**config.mk**
```make
export PLATFORM = asap7
export DESIGN_NAME = ama_riscv_pipe_monitor_flat
export DESIGN_NICKNAME = d
export VERILOG_FILES = /design/src/rtl/ama_riscv_pipe_monitor_pkg.sv /design/src/rtl/ama_riscv_pipe_monitor_if.sv /design/src/rtl/ama_riscv_sat_cnt.sv /design/src/rtl/ama_riscv_pipe_monitor.sv /design/src/flat_wrapper.sv
export SDC_FILE = /design/constraint.sdc
export NUM_CORES = 2
export LEC_CHECK = 0
export BUFFER_PORTS_ARGS = -buffer_cell BUFx2_ASAP7_75t_R
export CAP_MARGIN = 20
export CORE_MARGIN = 1.5
export CORE_UTILIZATION = 64
export CORNER = BC
export CTS_CLUSTER_SIZE = 16
export DETAILED_ROUTE_END_ITERATION = 8
export GPL_TIMING_DRIVEN = 0
export PLACE_DENSITY = 0.89
export SKIP_LAST_GASP = 1
export SLEW_MARGIN = 20
export SYNTH_ARGS = -nofsm -noshare
export SYNTH_HDL_FRONTEND = slang
export SYNTH_SLANG_ARGS = --single-unit
```
**constraint.sdc**
```tcl
# times in ps, capacitances in fF
create_clock -name clk -period 1887 [get_ports clk]
set_input_delay 188.7 -clock clk [delete_from_list [all_inputs] [get_ports clk]]
set_output_delay 188.7 -clock clk [all_outputs]
set_load 2 [all_outputs]
```
**src/rtl/ama_riscv_pipe_monitor_pkg.sv**
```systemverilog
// ama_riscv_pipe_monitor_pkg: shared instruction encodings and flush-run FSM states for the pipeline monitor.
package ama_riscv_pipe_monitor_pkg;

    localparam logic [31:0] INST_NOP   = 32'h0000_0013;
    localparam logic [31:0] INST_FLUSH = 32'h0000_0000;

    typedef enum logic {
        IDLE,
        RUN
    } flush_fsm_t;

endpackage

```
**src/rtl/ama_riscv_pipe_monitor_if.sv**
```systemverilog
// ama_riscv_pipe_monitor_if: observation bus between the core and the pipeline monitor.
// master drives en/clr/stage_inst/stage_stall/wbk_pc/hist_rd_idx and reads the statistics;
// slave (the monitor) consumes the stage view and drives counters, flush-run lengths and history reads.
interface ama_riscv_pipe_monitor_if #(
    parameter int STAGES     = 4,
    parameter int INST_W     = 32,
    parameter int CNT_W      = 32,
    parameter int HIST_DEPTH = 8
);
    localparam int PW = $clog2(HIST_DEPTH);

    logic                       en;
    logic                       clr;
    logic [STAGES*INST_W-1:0]   stage_inst;
    logic [STAGES-1:0]          stage_stall;
    logic [31:0]                wbk_pc;
    logic [STAGES*CNT_W-1:0]    nop_cnt;
    logic [STAGES*CNT_W-1:0]    flush_cnt;
    logic [STAGES*CNT_W-1:0]    stall_cnt;
    logic [CNT_W-1:0]           retired_cnt;
    logic [CNT_W-1:0]           flush_run_cur;
    logic [CNT_W-1:0]           flush_run_max;
    logic [PW-1:0]              hist_rd_idx;
    logic [INST_W-1:0]          hist_rd_inst;
    logic [31:0]                hist_rd_pc;
    logic [PW:0]                hist_cnt;

    modport master (
        output en, clr, stage_inst, stage_stall, wbk_pc, hist_rd_idx,
        input  nop_cnt, flush_cnt, stall_cnt, retired_cnt, flush_run_cur, flush_run_max,
               hist_rd_inst, hist_rd_pc, hist_cnt
    );

    modport slave (
        input  en, clr, stage_inst, stage_stall, wbk_pc, hist_rd_idx,
        output nop_cnt, flush_cnt, stall_cnt, retired_cnt, flush_run_cur, flush_run_max,
               hist_rd_inst, hist_rd_pc, hist_cnt
    );

endinterface

```
**src/rtl/ama_riscv_sat_cnt.sv**
```systemverilog
// ama_riscv_sat_cnt: W-bit event counter that sticks at all-ones.
// Ports: clk, rst (async, active-high), clr (sync clear, wins over inc), inc (count enable), cnt (registered count).
module ama_riscv_sat_cnt #(
    parameter int W = 32
) (
    input  logic         clk,
    input  logic         rst,
    input  logic         clr,
    input  logic         inc,
    output logic [W-1:0] cnt
);

    logic [W-1:0] cnt_q, cnt_d;

    assign cnt_d = clr ? '0 : (inc && !(&cnt_q)) ? cnt_q + W'(1) : cnt_q;
    assign cnt   = cnt_q;

    always_ff @(posedge clk or posedge rst) begin
        if (rst) cnt_q <= '0;
        else     cnt_q <= cnt_d;
    end

endmodule

```
**src/rtl/ama_riscv_pipe_monitor.sv**
```systemverilog
// ama_riscv_pipe_monitor: classifies every pipeline stage each cycle, keeps saturating event counters,
// tracks flush-bubble runs at the retiring stage and records recent retirements in a readable ring buffer.
// Ports: clk, rst (async, active-high), mon (slave side of ama_riscv_pipe_monitor_if).
module ama_riscv_pipe_monitor
    import ama_riscv_pipe_monitor_pkg::*;
#(
    parameter int STAGES     = 4,
    parameter int INST_W     = 32,
    parameter int CNT_W      = 32,
    parameter int HIST_DEPTH = 8
) (
    input logic                     clk,
    input logic                     rst,
    ama_riscv_pipe_monitor_if.slave mon
);

    localparam int L  = STAGES - 1;
    localparam int PW = $clog2(HIST_DEPTH);
    localparam int CW = PW + 1;

    logic [STAGES-1:0] is_nop, is_flush, is_stall;
    logic [INST_W-1:0] last_inst;
    logic              retire_ev, hist_we, fsm_step;

    for (genvar i = 0; i < STAGES; i++) begin : g_stage
        logic [INST_W-1:0] inst;
        assign inst        = mon.stage_inst[i*INST_W +: INST_W];
        assign is_stall[i] = mon.stage_stall[i];
        // A stalled stage is only counted as stalled; its content is not classified.
        assign is_nop[i]   = !is_stall[i] && inst == INST_W'(INST_NOP);
        assign is_flush[i] = !is_stall[i] && inst == INST_W'(INST_FLUSH);
        ama_riscv_sat_cnt #(.W(CNT_W)) u_nop (
            .clk(clk), .rst(rst), .clr(mon.clr), .inc(mon.en && is_nop[i]),
            .cnt(mon.nop_cnt[i*CNT_W +: CNT_W])
        );
        ama_riscv_sat_cnt #(.W(CNT_W)) u_flush (
            .clk(clk), .rst(rst), .clr(mon.clr), .inc(mon.en && is_flush[i]),
            .cnt(mon.flush_cnt[i*CNT_W +: CNT_W])
        );
        ama_riscv_sat_cnt #(.W(CNT_W)) u_stall (
            .clk(clk), .rst(rst), .clr(mon.clr), .inc(mon.en && is_stall[i]),
            .cnt(mon.stall_cnt[i*CNT_W +: CNT_W])
        );
    end

    assign last_inst = mon.stage_inst[L*INST_W +: INST_W];
    assign retire_ev = !is_stall[L] && !is_nop[L] && !is_flush[L];
    assign hist_we   = mon.en && !mon.clr && retire_ev;
    assign fsm_step  = mon.en && !is_stall[L];

    ama_riscv_sat_cnt #(.W(CNT_W)) u_retired (
        .clk(clk), .rst(rst), .clr(mon.clr), .inc(mon.en && retire_ev),
        .cnt(mon.retired_cnt)
    );

    flush_fsm_t       state_q;
    logic [CNT_W-1:0] run_cur_q, run_max_q;

    // Stalled cycles at the last stage leave the run state untouched.
    always_ff @(posedge clk or posedge rst) begin
        if (rst) begin
            state_q   <= IDLE;
            run_cur_q <= '0;
            run_max_q <= '0;
        end else if (mon.clr) begin
            state_q   <= IDLE;
            run_cur_q <= '0;
            run_max_q <= '0;
        end else if (fsm_step) begin
            if (is_flush[L]) begin
                state_q   <= RUN;
                run_cur_q <= (state_q == IDLE) ? CNT_W'(1) : run_cur_q + CNT_W'(!(&run_cur_q));
            end else if (state_q == RUN) begin
                state_q   <= IDLE;
                run_max_q <= (run_cur_q > run_max_q) ? run_cur_q : run_max_q;
                run_cur_q <= '0;
            end
        end
    end

    assign mon.flush_run_cur = run_cur_q;
    assign mon.flush_run_max = run_max_q;

    logic [INST_W-1:0] inst_mem [HIST_DEPTH];
    logic [31:0]       pc_mem   [HIST_DEPTH];
    logic [PW-1:0]     wr_ptr_q, wr_ptr_d, rd_addr;
    logic [CW-1:0]     hist_cnt_q, hist_cnt_d;
    logic [INST_W-1:0] rd_inst_q, rd_inst_d;
    logic [31:0]       rd_pc_q, rd_pc_d;
    logic              rd_hit;

    // The read address wraps naturally in PW bits, so idx 0 is always the newest entry.
    always_comb begin
        wr_ptr_d   = mon.clr ? '0 : hist_we ? wr_ptr_q + PW'(1) : wr_ptr_q;
        hist_cnt_d = mon.clr ? '0 : (hist_we && hist_cnt_q != CW'(HIST_DEPTH)) ? hist_cnt_q + CW'(1) : hist_cnt_q;
        rd_addr    = wr_ptr_q - PW'(1) - mon.hist_rd_idx;
        rd_hit     = {1'b0, mon.hist_rd_idx} < hist_cnt_q;
        rd_inst_d  = rd_hit ? inst_mem[rd_addr] : '0;
        rd_pc_d    = rd_hit ? pc_mem[rd_addr] : '0;
    end

    always_ff @(posedge clk) begin
        if (hist_we) begin
            inst_mem[wr_ptr_q] <= last_inst;
            pc_mem[wr_ptr_q]   <= mon.wbk_pc;
        end
    end

    // Reads keep operating while en=0; only clr/rst hide the stored entries.
    always_ff @(posedge clk or posedge rst) begin
        if (rst) begin
            wr_ptr_q   <= '0;
            hist_cnt_q <= '0;
            rd_inst_q  <= '0;
            rd_pc_q    <= '0;
        end else begin
            wr_ptr_q   <= wr_ptr_d;
            hist_cnt_q <= hist_cnt_d;
            rd_inst_q  <= rd_inst_d;
            rd_pc_q    <= rd_pc_d;
        end
    end

    assign mon.hist_rd_inst = rd_inst_q;
    assign mon.hist_rd_pc   = rd_pc_q;
    assign mon.hist_cnt     = hist_cnt_q;

endmodule
```
**src/flat_wrapper.sv**
```systemverilog
// flat-port wrapper written by rule: the top's interface ports become plain ports
module ama_riscv_pipe_monitor_flat import ama_riscv_pipe_monitor_pkg::*;
#(
    parameter int STAGES     = 4,
    parameter int INST_W     = 32,
    parameter int CNT_W      = 32,
    parameter int HIST_DEPTH = 8
)
  (clk, rst, mon_en, mon_clr, mon_stage_inst, mon_stage_stall, mon_wbk_pc, mon_hist_rd_idx, mon_nop_cnt, mon_flush_cnt, mon_stall_cnt, mon_retired_cnt, mon_flush_run_cur, mon_flush_run_max, mon_hist_rd_inst, mon_hist_rd_pc, mon_hist_cnt);
  ama_riscv_pipe_monitor_if #(.STAGES(STAGES), .INST_W(INST_W), .CNT_W(CNT_W), .HIST_DEPTH(HIST_DEPTH)) mon_i ();
  input logic clk;
  input logic rst;
  input wire logic [$bits(mon_i.en)-1:0] mon_en;
  input wire logic [$bits(mon_i.clr)-1:0] mon_clr;
  input wire logic [$bits(mon_i.stage_inst)-1:0] mon_stage_inst;
  input wire logic [$bits(mon_i.stage_stall)-1:0] mon_stage_stall;
  input wire logic [$bits(mon_i.wbk_pc)-1:0] mon_wbk_pc;
  input wire logic [$bits(mon_i.hist_rd_idx)-1:0] mon_hist_rd_idx;
  output wire logic [$bits(mon_i.nop_cnt)-1:0] mon_nop_cnt;
  output wire logic [$bits(mon_i.flush_cnt)-1:0] mon_flush_cnt;
  output wire logic [$bits(mon_i.stall_cnt)-1:0] mon_stall_cnt;
  output wire logic [$bits(mon_i.retired_cnt)-1:0] mon_retired_cnt;
  output wire logic [$bits(mon_i.flush_run_cur)-1:0] mon_flush_run_cur;
  output wire logic [$bits(mon_i.flush_run_max)-1:0] mon_flush_run_max;
  output wire logic [$bits(mon_i.hist_rd_inst)-1:0] mon_hist_rd_inst;
  output wire logic [$bits(mon_i.hist_rd_pc)-1:0] mon_hist_rd_pc;
  output wire logic [$bits(mon_i.hist_cnt)-1:0] mon_hist_cnt;
  assign mon_i.en = mon_en;
  assign mon_i.clr = mon_clr;
  assign mon_i.stage_inst = mon_stage_inst;
  assign mon_i.stage_stall = mon_stage_stall;
  assign mon_i.wbk_pc = mon_wbk_pc;
  assign mon_i.hist_rd_idx = mon_hist_rd_idx;
  assign mon_nop_cnt = mon_i.nop_cnt;
  assign mon_flush_cnt = mon_i.flush_cnt;
  assign mon_stall_cnt = mon_i.stall_cnt;
  assign mon_retired_cnt = mon_i.retired_cnt;
  assign mon_flush_run_cur = mon_i.flush_run_cur;
  assign mon_flush_run_max = mon_i.flush_run_max;
  assign mon_hist_rd_inst = mon_i.hist_rd_inst;
  assign mon_hist_rd_pc = mon_i.hist_rd_pc;
  assign mon_hist_cnt = mon_i.hist_cnt;
  ama_riscv_pipe_monitor #(.STAGES(STAGES), .INST_W(INST_W), .CNT_W(CNT_W), .HIST_DEPTH(HIST_DEPTH)) u_core (.clk(clk), .rst(rst), .mon(mon_i));
endmodule
```
==> reports/results.ini <==
[timing]
whs_ps=42.5
finalClockSkew_ps=9.62
finalCriticalPeriod_ps=452
rsz0062_at_grt=false
hold_viol=0
tightest_slew_ps=111
timing.slew.headroom_pct=65.3
setup_viol=0
fin_crit_sh_pct=23.9
max_clock_freq_mhz=2210
fin_tns_setup_ps=0
drv_slew=0

[floorplanning]
pin_count=719
core_um2=1180
die_area_um2=1410
start_util_pct=64.4
die_w_um=37.5
num_rows=127
die_h_um=37.5

[power_and_ir_drop]
vdd_drop_max_mv=1.34
power_density_nw_per_um2=2020
p_leak_nw=482

[detailed_routing]
dr_total_vias=57800
routed_wl_um=20100
wl_per_cell_um=2.81
dr_wl_m3_um=9520
antenna_left=0
m2_length_um=6180
vias_per_cell=8.08
drtIter0Drc=1572
drcViolationCount=0
wl_m4_um=3510
drt-pass1-iter-count=4

[grt]
overflow=0
grt_pass1_wl_um=29300
grt_start_max_net_pins=51
grt_usage_pct=16.5
grt_pass1_vias=50800

[outcome]
outcome=completed

[cts]
ctsResizeCount=0
htree_levels=3
postCtsSetupBuffers=0
cts-root-buf=BUFx8
cts_buffers=76
postCtsHoldBufs=0
cts_buffer_depth=3
clk_pin_slew_ps=11
clk-insertion-delay-late_ps=83
cts_tree=built
cts_sinks=1064

[yosys]
async_reset_ff_share_pct=51.9
avgSynthCellArea_um2=0.139
synthTopCellsByArea=DFFASRHQNx1, DFFHQNx1, AO21x1
synth-seq-area-share_pct=47.1
synth_commonest_cells=AO21x1, INVx1, NOR2x1, DFFASRHQNx1, DFFHQNx1
synthesis.area_um2=761
yosysWarnings=1
ys_ff_latch=1064
yosys_most_used_dff=DFFASRHQNx1
yosysTopAreaCellShare_pct=27.5
syn_inst=5465
synth_top_area_cell=DFFASRHQNx1
ys_types=42
synth.most_common_cell=AO21x1

[setup_path]
start_kind=input port
worstPathRequired_ps=1949
reg2regPathDepth=9
reg2reg_from=u_core.wr_ptr_q[0]
crit_fanout=10
worstPathArrival_ps=513
endpoint_kind=flip-flop
critical_path_class=in -> reg
ff2ff_setup_slack_ps=1517
r2r-end=u_core.mon.hist_rd_inst[9]

[min_path]
hp-start=u_core.u_retired.cnt[11]
whs_path_depth=1
min_to=u_core.u_retired.cnt[11]
hold_path.class=reg -> reg

[flow_run]
cap_violations=0

[layout]
fillers=5548
diodes=0
nets=6964
fin_cells=7151
area_growth_pct=15.1
drive_gt1_share_pct=30.2

[placed_design]
gp_congestion=0.635
hpwl_um=15400
dp_cells=7032
numPortBuffers=684

-- how the worst max path moves through the flow --
| stage | slack (ps) | startpoint | to |
|---|---|---|---|
| after floorplan | 635 | rst | u_core.g_stage[0].u_flush.cnt[0] |
| after global placement | 238 | rst | u_core.mon.hist_rd_inst[20] |
| after detailed placement | 1363 | mon_en | u_core.g_stage[2].u_flush.cnt[29] |
| after CTS | 1446 | mon_en | u_core.g_stage[2].u_flush.cnt[29] |
| after global routing | 1436 | mon_en | u_core.g_stage[2].u_flush.cnt[29] |
| final | 1435 | mon_en | u_core.g_stage[2].u_flush.cnt[29] |
-- state kept, by name (all words and copies together), names as in the netlist, 128 cells and up --
name	flops
u_core.pc_mem	256
u_core.inst_mem	256
u_core.g_stage.u_stall.cnt	128
u_core.g_stage.u_flush.cnt	128
u_core.g_stage.u_nop.cnt	128
-- cells by family after synthesis --
kind of cell	count (synthesis)	synth area share, %
simple gates	1918	22.9
compound gates	1277	18.2
flops	1064	47.1
buf+inv	981	7.00
xor+xnor	214	4.51
fa+ha+maj	10	0.182
other cells	1	0.00575
-- critical path, stage by stage --
cell and delay (ps):
BUFx3 21, INVx1 37, OR5x1 48, OR4x1 37, OR3x1 23, BUFx2 24
OR5x1 50, OR3x1 32, XNOR2x2 23, AND2x2 14
-- metrics by stage --
step	total power, W	area, um^2	setup slack, ps	utilization, %
after global placement	0.00107	844	238	71.5
after CTS	0.00176	876	1446	74.2
after detailed placement	0.00108	849	1363	71.9
final	0.00177	876	1435	74.2
after global routing	0.00181	876	1436	74.2
after floorplan	0.00103	785	635	-
-- where the power goes --
group / switching, W / internal (W)
registers: 0.0000398 / 0.000739
logic: 0.000153 / 0.000137
clock network: 0.000318 / 0.000383
-- layout make-up --
| type | instances | area (um^2) | area share [%] |
|---|---|---|---|
| repair buffers | 698 | 54.4 | 6.20 |
| well taps | 318 | 9.27 | 1.06 |
| clock buffers | 113 | 26.3 | 3.00 |
| plain buffers | 345 | 25.5 | 2.91 |
| flip-flops and latches | 1064 | 359 | 40.9 |
| clock inverters | 6 | 1.25 | 0.143 |
| inverters | 636 | 27.8 | 3.18 |
| tie cells | 552 | 24.1 | 2.75 |
| multi-input cells | 3419 | 349 | 39.9 |
-- metal layers --
metal | global-route usage (%) | up-vias | share of wire [%]
M1 | - | 20300 | -
M2 | 38.0 | 31100 | 31
M3 | 33.0 | 5606 | 47
M4 | 6.19 | 719 | 17
M5 | 4.22 | 16 | 4.1
M6 | 0 | 2 | 0.075
M7 | 0 | - | 0
-- placed cells by master (no fill, tap or decap), types with 138 or more instances in the layout --
| cell type | instances |
|---|---|
| AND3x1 | 189 |
| INVx1 | 636 |
| NAND2x1 | 147 |
| NOR2x1 | 575 |
| DFFHQNx1 | 512 |
| OA211x2 | 193 |
| OR4x1 | 144 |
| BUFx2 | 1045 |
| AND2x2 | 311 |
| OAI21x1 | 211 |
| DFFASRHQNx1 | 552 |
| XNOR2x2 | 204 |
| OR3x1 | 277 |
| AO21x1 | 649 |
| AOI211x1 | 138 |
| TIEHIx1 | 552 |
No activity file was read; power rests on OpenSTA's default activity.
